===== src/rtl/mips_instr_encoder.sv =====
// Program loader: packs instruction descriptions into 32-bit MIPS words and
// streams them to instruction memory at consecutive addresses.
module mips_instr_encoder #(
    parameter int ADDR_W    = 8,
    parameter int BASE_ADDR = 0,
    parameter int DEPTH     = 256
) (
    input  logic              clk,
    input  logic              rst_n,
    input  logic              start,
    input  logic              finish,
    input  logic              in_valid,
    output logic              in_ready,
    input  logic [2:0]        in_kind,
    input  logic [4:0]        in_rs,
    input  logic [4:0]        in_rt,
    input  logic [4:0]        in_rd,
    input  logic [4:0]        in_shamt,
    input  logic [5:0]        in_funct,
    input  logic [15:0]       in_imm,
    input  logic [25:0]       in_target,
    output logic              mem_we,
    output logic [ADDR_W-1:0] mem_addr,
    output logic [31:0]       mem_wdata,
    input  logic              mem_ack,
    output logic [ADDR_W:0]   count,
    output logic              busy,
    output logic              done,
    output logic              err
);

    typedef enum logic [1:0] {
        S_IDLE,
        S_ACCEPT,
        S_WRITE,
        S_DONE
    } state_t;

    localparam logic [ADDR_W-1:0] BASE_C  = ADDR_W'(BASE_ADDR);
    localparam logic [ADDR_W:0]   DEPTH_C = (ADDR_W+1)'(DEPTH);
    localparam logic [2:0]        KIND_ILLEGAL = 3'd7;

    state_t            state_q, state_d;
    logic [ADDR_W-1:0] addr_q, addr_d;
    logic [31:0]       wdata_q, wdata_d;
    logic [ADDR_W:0]   count_q, count_d;
    logic              err_q, err_d;
    logic              fin_pend_q, fin_pend_d;
    logic              legal_xfer;

    function automatic logic [31:0] encode(
        input logic [2:0]  kind,
        input logic [4:0]  rs,
        input logic [4:0]  rt,
        input logic [4:0]  rd,
        input logic [4:0]  shamt,
        input logic [5:0]  funct,
        input logic [15:0] imm,
        input logic [25:0] target
    );
        logic [31:0] w;
        w = 32'd0;
        case (kind)
            3'd0:    w = {6'd0, rs, rt, rd, shamt, funct};
            3'd1:    w = {6'd35, rs, rt, imm};
            3'd2:    w = {6'd43, rs, rt, imm};
            3'd3:    w = {6'd4, rs, rt, imm};
            3'd4:    w = {6'd5, rs, rt, imm};
            3'd5:    w = {6'd2, target};
            3'd6:    w = {6'd3, target};
            default: w = 32'd0;
        endcase
        return w;
    endfunction

    assign legal_xfer = in_valid && (in_kind != KIND_ILLEGAL);

    always_ff @(posedge clk or negedge rst_n) begin
        if (!rst_n) begin
            state_q    <= S_IDLE;
            addr_q     <= BASE_C;
            wdata_q    <= 32'd0;
            count_q    <= '0;
            err_q      <= 1'b0;
            fin_pend_q <= 1'b0;
        end else begin
            state_q    <= state_d;
            addr_q     <= addr_d;
            wdata_q    <= wdata_d;
            count_q    <= count_d;
            err_q      <= err_d;
            fin_pend_q <= fin_pend_d;
        end
    end

    always_comb begin
        state_d    = state_q;
        addr_d     = addr_q;
        wdata_d    = wdata_q;
        count_d    = count_q;
        err_d      = err_q;
        fin_pend_d = fin_pend_q;
        case (state_q)
            S_IDLE, S_DONE: begin
                if (start) begin
                    state_d    = S_ACCEPT;
                    addr_d     = BASE_C;
                    count_d    = '0;
                    err_d      = 1'b0;
                    fin_pend_d = 1'b0;
                end
            end
            S_ACCEPT: begin
                if (in_valid && (in_kind == KIND_ILLEGAL)) begin
                    err_d = 1'b1;
                end
                // A legal transfer beats finish; finish is parked until the ack.
                if (legal_xfer) begin
                    wdata_d    = encode(in_kind, in_rs, in_rt, in_rd, in_shamt,
                                        in_funct, in_imm, in_target);
                    fin_pend_d = finish;
                    state_d    = S_WRITE;
                end else if (finish) begin
                    state_d = S_DONE;
                end
            end
            S_WRITE: begin
                if (finish) begin
                    fin_pend_d = 1'b1;
                end
                if (mem_ack) begin
                    count_d    = count_q + 1'b1;
                    addr_d     = addr_q + 1'b1;
                    fin_pend_d = 1'b0;
                    if ((count_q + 1'b1 == DEPTH_C) || fin_pend_q || finish) begin
                        state_d = S_DONE;
                    end else begin
                        state_d = S_ACCEPT;
                    end
                end
            end
            default: state_d = S_IDLE;
        endcase
    end

    assign in_ready  = (state_q == S_ACCEPT);
    assign mem_we    = (state_q == S_WRITE);
    assign mem_addr  = addr_q;
    assign mem_wdata = wdata_q;
    assign count     = count_q;
    assign busy      = (state_q == S_ACCEPT) || (state_q == S_WRITE);
    assign done      = (state_q == S_DONE);
    assign err       = err_q;

endmodule


===== config.mk =====
export PLATFORM = ihp-sg13g2
export DESIGN_NAME = mips_instr_encoder
export DESIGN_NICKNAME = d
export VERILOG_FILES = /design/src/rtl/mips_instr_encoder.sv
export SDC_FILE = /design/constraint.sdc
export NUM_CORES = 1
export LEC_CHECK = 0
export BUFFER_PORTS_ARGS = -buffer_cell sg13g2_buf_2
export CORE_MARGIN = 18
export CORE_UTILIZATION = 45
export CTS_CLUSTER_SIZE = 6
export DETAILED_ROUTE_END_ITERATION = 10
export PLACE_DENSITY = 0.74
export SYNTH_ARGS = -nofsm -noshare
export SYNTH_HDL_FRONTEND = slang
export SYNTH_SLANG_ARGS = --single-unit

===== constraint.sdc =====
create_clock -name clk -period 1.95 [get_ports clk]
set_input_delay 0.4875 -clock clk [delete_from_list [all_inputs] [get_ports clk]]
set_output_delay 0.4875 -clock clk [all_outputs]
set_load 0.01 [all_outputs]

===== ihp-sg13g2_excerpts/config.mk =====
# Excerpt of ihp-sg13g2/config.mk
# The design's config.mk overrides what is set with ?=.
export DONT_USE_CELLS += \
sg13g2_lgcp_1 \
sg13g2_sighold \
sg13g2_slgcp_1 \
sg13g2_dfrbp_2
export CORE_MARGIN ?= 17.5
export PLACE_DENSITY ?= 0.65
export MIN_ROUTING_LAYER    ?= Metal2
export MAX_ROUTING_LAYER    ?= Metal5

===== ihp-sg13g2_excerpts/tech.lef =====
# Excerpt of ihp-sg13g2/lef/sg13g2_tech.lef
LAYER Metal2
  TYPE ROUTING ;
  DIRECTION VERTICAL ;
  PITCH 0.48 ;
  WIDTH 0.20 ;
END Metal2
LAYER Metal3
  TYPE ROUTING ;
  DIRECTION HORIZONTAL ;
  PITCH 0.42 ;
  WIDTH 0.20 ;
END Metal3
LAYER Metal4
  TYPE ROUTING ;
  DIRECTION VERTICAL ;
  PITCH 0.48 ;
  WIDTH 0.20 ;
END Metal4
LAYER Metal5
  TYPE ROUTING ;
  DIRECTION HORIZONTAL ;
  PITCH 0.42 ;
  WIDTH 0.20 ;
END Metal5
# Excerpt of ihp-sg13g2/lef/sg13g2_stdcell.lef
SITE CoreSite
  CLASS CORE ;
  SIZE 0.48 BY 3.78 ;
END CoreSite

===== ihp-sg13g2_excerpts/setRC.tcl =====
# Excerpt of ihp-sg13g2/setRC.tcl
# Resistance in kohm and capacitance in pF, per um of wire. Final timing uses extracted values instead.
set_layer_rc -layer Metal2 -resistance 2.53519E-03 -capacitance 1.69121E-04
set_layer_rc -layer Metal3 -resistance 1.54329E-03 -capacitance 1.82832E-04
set_layer_rc -layer Metal4 -resistance 6.31424E-04 -capacitance 1.66454E-04
set_layer_rc -layer Metal5 -resistance 6.84051E-04 -capacitance 8.57431E-05
set_wire_rc -signal -resistance 2.07259E-03 -capacitance 1.73072E-04
set_wire_rc -clock -resistance 2.48603E-03 -capacitance 1.44812E-04

===== ihp-sg13g2_excerpts/cells.lib =====
/* Parts of the Liberty data used for synthesis and timing (excerpt, values as in the source). It
   holds, for a selection of cell families, the type with the most instances after synthesis of run
   1. Some cells of the worst setup path after synthesis of run 1 are included. Delay tables are
   given for some arcs of that path. Where several tables fit an arc's edges, the slowest sets its
   delay; tables that set no delay on this path are left out. The other tables are samples, cut to
   their first index points. Everything else is left out. */
/* ihp-sg13g2/lib/sg13g2_stdcell_typ_1p20V_25C.lib */
library (sg13g2_stdcell_typ_1p20V_25C) {
  delay_model : table_lookup;
  capacitive_load_unit (1,pf);
  leakage_power_unit : "1pW";
  time_unit : "1ns";
  voltage_unit : "1V";
  nom_temperature : 25;
  nom_voltage : 1.2;
  operating_conditions (sg13g2_stdcell_typ_1p20V_25C) {
    process : 1;
    temperature : 25;
    voltage : 1.2;
  }
  lu_table_template (TIMING_DELAY_7x7ds1) {
    variable_1 : input_net_transition;
    variable_2 : total_output_net_capacitance;
  }
  power_lut_template (passive_POWER_7x1ds1) {
    variable_1 : input_transition_time;
  }
  cell (sg13g2_a21oi_1) {
    area : 9.072;
    cell_leakage_power : 114.477;
    pin (Y) {
      direction : "output";
      function : "!((A1*A2)+B1)";
    }
    pin (A1) {
      direction : "input";
      capacitance : 0.00301392;
    }
    pin (A2) {
      direction : "input";
      capacitance : 0.00304949;
    }
    pin (B1) {
      direction : "input";
      capacitance : 0.00287829;
    }
  }
  cell (sg13g2_a22oi_1) {
    area : 10.8486;
    pin (Y) {
      direction : "output";
      function : "!((A1*A2)+(B1*B2))";
      timing () {
        related_pin : "B1";
        timing_sense : negative_unate;
        timing_type : combinational;
        when : "(A1 * !A2)";
        cell_rise (TIMING_DELAY_7x7ds1) {
          index_1 ("0.0186, 0.0966, 0.174, 0.3294, 0.6408, 1.263, 2.5074");
          index_2 ("0.001, 0.0234, 0.039, 0.0648, 0.108, 0.18, 0.3");
          values ( \
            "0.0570122, 0.189285, 0.279486, 0.428416, 0.677611, 1.09264, 1.78424", \
            "0.0875936, 0.225227, 0.315707, 0.46484, 0.714441, 1.12967, 1.82213", \
            "0.108453, 0.259634, 0.350844, 0.499918, 0.749359, 1.16515, 1.85599", \
            "0.1374, 0.321113, 0.41991, 0.572738, 0.822456, 1.23777, 1.92887", \
            "0.176961, 0.416226, 0.535882, 0.70812, 0.969771, 1.38781, 2.07851", \
            "0.227735, 0.547114, 0.701041, 0.916426, 1.22169, 1.67299, 2.37297", \
            "0.292571, 0.718108, 0.926576, 1.20906, 1.60081, 2.14383, 2.92616" \
          );
        }
      }
    }
    pin (A1) {
      direction : "input";
      capacitance : 0.00310361;
    }
    pin (A2) {
      direction : "input";
      capacitance : 0.00309569;
    }
    pin (B1) {
      direction : "input";
      capacitance : 0.00303787;
    }
    pin (B2) {
      direction : "input";
      capacitance : 0.00301539;
    }
  }
  cell (sg13g2_dfrbpq_1) {
    area : 48.9888;
    cell_leakage_power : 510.516;
    pin (Q) {
      direction : "output";
      function : "IQ";
    }
    pin (CLK) {
      direction : "input";
      capacitance : 0.00276968;
      internal_power () {
        rise_power (passive_POWER_7x1ds1) {
          index_1 ("0.0186, 0.0966");
          values ( \
            "0.0110468, 0.0106605" \
          );
        }
      }
    }
    pin (D) {
      direction : "input";
      capacitance : 0.00141962;
    }
    pin (RESET_B) {
      direction : "input";
      capacitance : 0.00508666;
    }
    ff (IQ,IQN) {
      clear : "RESET_B'";
      clocked_on : "CLK";
      next_state : "D";
    }
  }
  cell (sg13g2_o21ai_1) {
    area : 9.072;
    cell_leakage_power : 126.64;
    pin (Y) {
      direction : "output";
      function : "!((A1+A2)*B1)";
      timing () {
        related_pin : "B1";
        timing_sense : negative_unate;
        timing_type : combinational;
        when : "(!A1 * A2)";
        cell_fall (TIMING_DELAY_7x7ds1) {
          index_1 ("0.0186, 0.0966, 0.174, 0.3294, 0.6408, 1.263, 2.5074");
          index_2 ("0.001, 0.0234, 0.039, 0.0648, 0.108, 0.18, 0.3");
          values ( \
            "0.0305325, 0.125421, 0.189685, 0.295857, 0.473533, 0.769475, 1.2627", \
            "0.0513187, 0.164905, 0.230136, 0.336448, 0.514298, 0.81075, 1.30396", \
            "0.0623565, 0.198658, 0.268314, 0.376429, 0.554242, 0.850408, 1.34397", \
            "0.0764785, 0.250706, 0.332275, 0.450627, 0.633447, 0.929889, 1.42266", \
            "0.0946925, 0.325776, 0.429484, 0.57201, 0.778373, 1.08925, 1.58432", \
            "0.116567, 0.429012, 0.565673, 0.750947, 1.00547, 1.36629, 1.89842", \
            "0.139551, 0.558188, 0.747135, 0.995308, 1.33004, 1.78661, 2.42144" \
          );
        }
      }
    }
    pin (A1) {
      direction : "input";
      capacitance : 0.00337155;
    }
    pin (A2) {
      direction : "input";
      capacitance : 0.0033406;
    }
    pin (B1) {
      direction : "input";
      capacitance : 0.00320963;
    }
  }
  cell (sg13g2_or2_1) {
    area : 9.072;
    pin (X) {
      direction : "output";
      function : "(A+B)";
      timing () {
        related_pin : "A";
        timing_sense : positive_unate;
        timing_type : combinational;
        cell_fall (TIMING_DELAY_7x7ds1) {
          index_1 ("0.0186, 0.0966, 0.174, 0.3294, 0.6408, 1.263, 2.5074");
          index_2 ("0.001, 0.0234, 0.039, 0.0648, 0.108, 0.18, 0.3");
          values ( \
            "0.0927283, 0.157376, 0.193404, 0.251186, 0.347438, 0.507274, 0.773598", \
            "0.122088, 0.187558, 0.223618, 0.281505, 0.377676, 0.537585, 0.803749", \
            "0.142595, 0.209748, 0.246085, 0.304107, 0.400403, 0.56034, 0.826462", \
            "0.172335, 0.242905, 0.279786, 0.338107, 0.434607, 0.594686, 0.861024", \
            "0.213307, 0.291009, 0.328787, 0.387454, 0.484162, 0.64445, 0.910705", \
            "0.26711, 0.357022, 0.396859, 0.456482, 0.553222, 0.713341, 0.979829", \
            "0.336375, 0.446058, 0.490839, 0.553883, 0.653295, 0.813734, 1.08136" \
          );
        }
      }
    }
    pin (A) {
      direction : "input";
      capacitance : 0.00246875;
    }
    pin (B) {
      direction : "input";
      capacitance : 0.00229712;
    }
  }
}

; Yosys cells after proc, flatten, opt, wreduce, memory -nomap -nowiden
; Cells that the tools add are included.
[word_totals]
regBits = 53
input_bits = 77
out_inout_bits = 54
word_cells = 61
[op_classes]
addsub = 2
eq_ne = 18
n_mux = 20
reduce_logical = 15
[ops]
columns = cell, count
row1 = one-hot mux 32 bit (7 select lines), 1
row2 = two-way mux 9 bit, 2
row3 = one-hot mux 9 bit (2 select lines), 1
row4 = two-way mux 8 bit, 2
row5 = one-hot mux 8 bit (2 select lines), 1
row6 = equality test 3 bit (second input constant), 4
row7 = AND reduction 3 bit, 4
row8 = two-way mux 2 bit, 5
row9 = adder 9 x 1 -> 9 bit (second input constant), 1
row10 = equality test 9 bit (second input constant), 1
row11 = adder 8 x 1 -> 8 bit (second input constant), 1
row12 = equality test 3 x 2 -> 1 bit (second input constant), 2
row13 = inequality test 2 x 1 -> 1 bit (second input constant), 3
row14 = inequality test 3 x 2 -> 1 bit (second input constant), 2
row15 = one-hot mux 2 bit (3 select lines), 1
row16 = two-way mux 1 bit, 5
row17 = equality test 2 bit (second input constant), 2
row18 = nonzero test 2 bit, 2
row19 = equality test 3 x 1 -> 1 bit (second input constant), 1
row20 = zero test 3 bit, 1
row21 = logical OR 1 bit, 3
row22 = inequality test 3 bit (second input constant), 1
row23 = one-hot mux 1 bit (3 select lines), 1
row24 = equality test 2 x 1 -> 1 bit (second input constant), 1
row25 = other kinds (6), 7

; Logic depth before layout (Yosys ltp)
; Gate-level depths: netlist of run 1.
[logic_depth]
word_depth = 7
mapped_depth = 7
ltp_nobuf = 4

; Worst setup path after synthesis of run 1
; OpenSTA, ideal clock, no wires.
[synth_path]
path_type = input -> register
startpoint = in in_kind[0]
endpoint = reg wdata_q[11] (netlist: mem_wdata[11])
setup_time_ns = 0.127
arrival_time_ns = 1.089
required_ns = 1.823
setup_slack_ns = 0.734
stages = 7
n_path_buf = 3
path_cell_list = buf_4 or2_1 buf_2 buf_4 o21ai_1 or2_1 a22oi_1
[synth_between]
elab_chain_len = 3
word_cells_on_any_way = 11
classes_between = eq/ne (7) / mux (1) / reduce/logical (3)
[synth_lines]
columns = item, line_no
row1 = "start, declared", 14  ; input logic [2:0] in_kind,
row2 = branches (longest 3 deep; another with one-hot mux 32 bit (7 select lines)), -
row3 = "end signal, assigned", 89  ; wdata_q <= wdata_d;
row4 = "end, declared", 45  ; logic [31:0] wdata_q, wdata_d;
; Parallel ways; which one is timed is not known.
; A chain may end at the register's enable or synchronous reset.

; Worst setup path after layout of run 1
[layout_path]
startpoint = reg state_q[1]
endpoint = out busy
[layout_between]
elab_chain_len = 2
word_cells_on_any_way = 3
classes_between = eq/ne (2) / reduce/logical (1)
[layout_lines]
columns = item, line_no
row1 = "start, declared", 43  ; state_t state_q, state_d;
row2 = "start signal, assigned", 87  ; state_q <= state_d;
row3 = equality test 2 x 1 -> 1 bit / equality test 2 bit (equally long branches), 151  ; assign busy = (state_q == S_ACCEPT) || (state_q == S_WRITE);
row4 = logical OR 1 bit (*), 151
row5 = "end, declared", 27  ; output logic busy,
; Every way passes the cells marked *; elsewhere a longest branch is shown, timed or not.

; Use of the excerpt's cells after synthesis of run 1
[synth_cell_usage]
columns = lib_cell, count, total_area_um2
row1 = dfrbpq_1, 52, 2547.4
row2 = o21ai_1, 48, 435.5
row3 = a21oi_1, 37, 335.7
row4 = a22oi_1, 29, 314.6
row5 = or2_1, 17, 154.2
row6 = other types (23), 186, 1870.6
row7 = total, 369, 5658.0

; Worst setup path after synthesis of run 1, arc by arc
; OpenSTA, ideal clock, no wires.
[synth_path_start]
path_type = input -> register
input_arrival_ns = 0.4875
[synth_arcs]
columns = lib_cell, arc, edge_in_out, in_slew_ns, load_cap_pF, arc_delay_ns, t_out_ns
row1 = buf_4, A to X, rise to rise, 0.0000, 0.0278, 0.0827, 0.5702
row2 = or2_1, A to X, rise to rise, 0.0439, 0.0027, 0.0734, 0.6436
row3 = buf_2, A to X, rise to rise, 0.0229, 0.0296, 0.1020, 0.7456
row4 = buf_4, A to X, rise to rise, 0.0707, 0.0327, 0.1249, 0.8704
row5 = o21ai_1, B1 to Y, rise to fall, 0.0509, 0.0025, 0.0459, 0.9163
row6 = or2_1, A to X, fall to fall, 0.0497, 0.0029, 0.1100, 1.0263
row7 = a22oi_1, B1 to Y, fall to rise, 0.0282, 0.0014, 0.0632, 1.0895
[synth_capture]
arrival_time_ns = 1.0895
required_ns = 1.8233
setup_slack_ns = 0.7338

==> results of run 1 <==
## registers in the layout, indices dropped and copies added, names as in the netlist
| name | flops |
|---|---|
| count | 9 |
| state_q | 2 |
| fin_pend_q | 1 |
| mem_wdata | 31 |
| err | 1 |
| mem_addr | 8 |
## layout by cell type (no fill, tap or decap), types with 3 or more instances in the layout
| cell | count |
|---|---|
| a21o_1 | 13 |
| a21oi_1 | 37 |
| a22oi_1 | 29 |
| and2_1 | 5 |
| and3_1 | 4 |
| buf_1 | 38 |
| buf_2 | 135 |
| buf_4 | 9 |
| dfrbpq_1 | 52 |
| inv_1 | 31 |
| mux2_1 | 20 |
| nand2_1 | 23 |
| nand2b_1 | 15 |
| nand3_1 | 12 |
| nand3b_1 | 3 |
| nand4_1 | 3 |
| nor2_1 | 12 |
| nor2b_1 | 3 |
| nor3_1 | 8 |
| nor4_1 | 4 |
| o21ai_1 | 48 |
| or2_1 | 17 |
## worst max path at each step
stage | from | endpoint | slack, ps
2_1_floorplan | in_kind[0] | mem_wdata[11]$_DFFE_PN0P_ | 730
3_3_place_gp | in_kind[2] | mem_wdata[24]$_DFFE_PN0P_ | 370
3_5_place_dp | in_kind[2] | mem_wdata[24]$_DFFE_PN0P_ | 280
4_1_cts | state_q[1]$_DFFE_PN0P_ | busy | 480
5_1_grt | state_q[1]$_DFFE_PN0P_ | busy | 380
6_report | state_q[1]$_DFFE_PN0P_ | busy | 500
## through the flow
stage               std cells  hold WS, ps
CTS                       526          292
global placement          513          274
finish                    526          288
global route              526          303
detailed placement        513          276
floorplan                 369          288
## critical path, stage by stage (launching register included)
cell and delay, ps:
dfrbpq_1 190, buf_1 160, nand2b_1 180, nand2_1 90, buf_2 100
## metal layers
layer   track usage [%]  up-vias  share of wire, %
Metal1                -     1643                 -
Metal5                0        -                 0
Metal2             21.5     1405                54
Metal3             12.8      101                43
Metal4            0.444        0               3.7
## power breakdown
part | total, W | internal, W | switching (W)
Clock | 0.000411 | 0.000176 | 0.000234
Sequential | 0.00206 | 0.00192 | 0.000143
Combinational | 0.00112 | 0.000509 | 0.000608
Total | 0.00359 | 0.00260 | 0.000986
## cells by family after synthesis
| logic type | share of synthesized area [%] |
|---|---|
| other | 0.128 |
| flip-flops | 45.0 |
| AO/OA/AOI/OAI | 22.1 |
| XOR/XNOR | 0.257 |
| buffers and inverters | 8.37 |
| AND/OR/NAND/NOR | 17.7 |
| multiplexers | 6.41 |
## layout make-up
class                      instances  area, um^2
tie                                1        7.26
inverter                          27         147
sequential                        52        2550
multi-input combinational        260        2630
timing repair buffer             173        1500
clock inverter                     4        21.8
fill                             692        5270
clock buffer                       9         131
==> impl_metrics.ini, run 1 <==
[run_status]
status = finished, final reports clean

[floorplanning]
dieArea_mm2 = 0.0219
io_pins = 131
die_x_um = 148
dieHeight_um = 148
rows = 29
start_util_pct = 46.2
core_mm2 = 0.0123
tap_cells = 0

[global_route]
grt_pass1_vias = 3161
gr-usage-all-layers_pct = 8.41
overflow = 0
grt_antenna_before_repair = 0
grt_max_degree = 9
grt_pass1_wl_um = 20900

[placed_design]
dp_hpwl_um = 11100
place_area_mm2 = 0.00683
port_buffers = 129
gp_congestion = 0.570
dp_worst_setup_slack_ps = 276

[timing]
setup_tns_ps = 0
fanout_violations = 0
slew_violations = 0
rsz0062_at_grt = no
tightest_slew_ps = 310
hold_viol_final = 0
slew_headroom_pct = 87.7
final.setup_skew_ps = 5.40
setup_viol_count_final = 0
setup_ws_ps = 503
min_period_ps = 1450
fmax_mhz = 691
fin_crit_sh_pct = 74.2

[clocking]
cts_tree = done
htree_levels = 3
cts-resized-gates = 0
cts_setup_buffers = 0
clock_path_buffers = 2
clock_sinks = 52
cts_buffers = 9
worstSkewPairLatency_ps = 240
cts_root_buf = buf_4
clk_pin_slew_ps = 50
hold_buffers = 0

[detailed_routing]
routedWlPerCell_um = 25.9
metal4_length_um = 503
wl_metal3_um = 5800
drc = 0
vias_per_cell = 5.99
antenna_left = 0
metal2_length_um = 7330
drtIter0Drc = 197
vias = 3149
drtPass1Iterations = 4
wl_um = 13600

[power_and_ir_drop]
total_power_w = 0.00359
peakVddDrop_uv = 14700
power_density_mw_per_mm2 = 514
p_leak_nw = 367

[setup_path]
worstSetupPathType = reg2out
crit_path_end_kind = output port
cp.arrival_ps = 960
r2r_cells = 7
r2r_start = state_q[1]$_DFFE_PN0P_
reg2reg_to = count[4]$_DFFE_PN0P_
crit_path_start_kind = flip-flop
cp.required_ps = 1460
critPathMaxFanout = 8
r2r_setup_slack_ps = 680

[layout]
fin_nets = 601
antenna_cells = 0
fin_area_mm2 = 0.00699
final_util_pct = 57.0
areaGrowthSynthToFinish_pct = 23.4
drive_gt1_share_pct = 27.6

[synth]
syn_avg_cell_area_um2 = 15.3
syn-instance-count = 369
synthesis.area_mm2 = 0.00566
ys_ff_latch = 52
synth_nets = 446
synth.yosys.warnings = 1
ys.flop_type = dfrbpq_1
ys_types = 28
synth_area_leader_cell = dfrbpq_1
synth_most_common_cell = dfrbpq_1
yosysSeqAreaShare_pct = 45.0
ys_top_cells_by_area = dfrbpq_1, o21ai_1, mux2_1
synth_top_area_share_pct = 45.0
ys_top_cells_by_count = dfrbpq_1, o21ai_1, a21oi_1

[worst_hold_path]
min_path_type = reg2reg
min_path_cells = 2
min_to = mem_wdata[23]$_DFFE_PN0P_
hp-start = mem_wdata[23]$_DFFE_PN0P_

[flow_run]
maxCapViolCount = 0
Note: power is estimated with default switching activity, not from simulation.
==> run 2, diff against run 1 <==
Clock period 1.95 ns to 1.4 ns, I/O delays scaled along.
==> impl_metrics.ini, run 2 (same netlist as run 1, synthesis figures left out) <==
[layout]
final_cell_mix = buf_2, dfrbpq_1, o21ai_1
seq_area_mm2 = 0.00255
largest_reg_flops = 31
final_common_cell = buf_2
layout.cells.non_filler = 528
multiInputGateArea_mm2 = 0.00264
antenna_cells = 0
fillers = 691
fin_nets = 603
drive_gt1_share_pct = 29.0
areaGrowthSynthToFinish_pct = 25.0

[timing]
setup_viol_count_final = 0
fmax_mhz = 766
slew_violations = 0
hold_viol_final = 0
final.setup_skew_ps = 6.50
fin_crit_sh_pct = 93.3
tightest_slew_ps = 291
setup_tns_ps = 0
hold_slack_ps = 295
slew_headroom_pct = 88.4
rsz0062_at_grt = no
fanout_violations = 0
min_period_ps = 1310

[run_status]
status = finished, final reports clean

[global_route]
grt_pass1_vias = 3291
overflow = 0
grt_max_degree = 9
grt_pass1_wl_um = 21100
grt_antenna_before_repair = 0
gr-usage-all-layers_pct = 8.50

[placed_design]
port_buffers = 129
dp_hpwl_um = 11200
gp_congestion = 0.567
placedCellCount = 515

[floorplanning]
core_mm2 = 0.0123
tap_cells = 0
rows = 29
start_util_pct = 46.2
io_pins = 131
dieArea_mm2 = 0.0219
die_x_um = 148
dieHeight_um = 148

[power_and_ir_drop]
switchingPower_w = 0.00141
p_clk_share_pct = 11.4
swShare_pct = 27.7
power_frac_comb_pct = 31.7
p_leak_nw = 363
total_power_w = 0.00508
power_density_mw_per_mm2 = 718
seq_power_share_pct = 56.9
peakVddDrop_uv = 7550
internal_power_w = 0.00367

[setup_path]
cp.arrival_ps = 960
r2r_setup_slack_ps = 260
crit_path_end_kind = output port
critPathMaxFanout = 8
worstSetupStartpoint = state_q[0]$_DFFE_PN0P_
cp.required_ps = 1050
r2r_start = state_q[0]$_DFFE_PN0P_
worstSetupPathType = reg2out
crit_path_start_kind = flip-flop

[clocking]
hold_buffers = 0
cts_buffers = 9
cts_setup_buffers = 0
cts_tree = done
clock_path_buffers = 2
clock_sinks = 52
worstSkewPairLatency_ps = 240
clk_pin_slew_ps = 50
htree_levels = 3
cts_root_buf = buf_4

[detailed_routing]
drtPass1Iterations = 4
vias_per_cell = 5.90
routedWlPerCell_um = 25.9
wl_um = 13700
drc = 0
drtIter0Drc = 176
antenna_left = 0
vias = 3115

[flow_run]
maxCapViolCount = 0

[worst_hold_path]
hp-start = mem_wdata[20]$_DFFE_PN0P_
min_path_type = reg2reg
## run 2: cell types whose count changed in the layout (fill, tap and decap cells not counted)
cell | previous run | this run
nand2b_2 | 0 | 1
buf_1 | 38 | 33
nand2b_1 | 15 | 14
buf_2 | 135 | 138
buf_8 | 0 | 4
## run 2: power groups by stage
| stage | clock network, W | logic [W] | registers, W |
|---|---|---|---|
| 4_1_cts | 0.000600 | 0.00162 | 0.00290 |
| 3_5_place_dp | 0 | 0.00163 | 0.00292 |
| 5_1_grt | 0.000653 | 0.00179 | 0.00294 |
| 3_3_place_gp | 0 | 0.00157 | 0.00292 |
| 2_1_floorplan | 0 | 0.000860 | 0.00294 |
| 6_report | 0.000578 | 0.00161 | 0.00289 |
## run 2: per-stage QoR
stage / worst slack, ps / area [um^2] / util, %
floorplan: 321 / 5660 / -
global placement: 138 / 6920 / 56.4
detailed placement: 91.6 / 6920 / 56.4
CTS: 89.2 / 7070 / 57.7
global route: 17.9 / 7080 / 57.7
finish: 93.7 / 7080 / 57.7
## run 2: timing repair
item	CTS	global route
endpoints found under the setup margin	0	1
hold endpoints to repair	0	0
resized for setup	0	1
## run 2: path summary, 6_finish.rpt
path                                        endpoint  depth (start not counted)
setup / recovery                                busy                          4
hold / removal             mem_wdata[20]$_DFFE_PN0P_                          2
setup reg to reg                count[7]$_DFFE_PN0P_                          5
hold reg to reg            mem_wdata[20]$_DFFE_PN0P_                          2
max in group asynchronous   mem_wdata[2]$_DFFE_PN0P_                          3
min in group asynchronous  mem_wdata[25]$_DFFE_PN0P_                          1
## run 2: routing by layer
metal	wire length (um)	global-route usage (%)	vias up
Metal5	0	0	-
Metal4	357	0	0
Metal2	7310	22.2	1397
Metal3	5980	12.9	70
Metal1	-	-	1648
## run 2: layout make-up
class                           count  area share, %
Multi-Input combinational cell    260           37.3
Timing Repair Buffer              175           22.4
Tie cell                            1          0.103
Inverter                           27           2.08
Sequential cell                    52           36.0
Clock buffer                        9           1.85
Clock inverter                      4          0.308
## run 2: worst max-delay path, stage by stage, from the launching register on
cell and delay, ps:
dfrbpq_1 270, buf_1 140, nand2b_1 110, nand2_1 90, buf_2 110
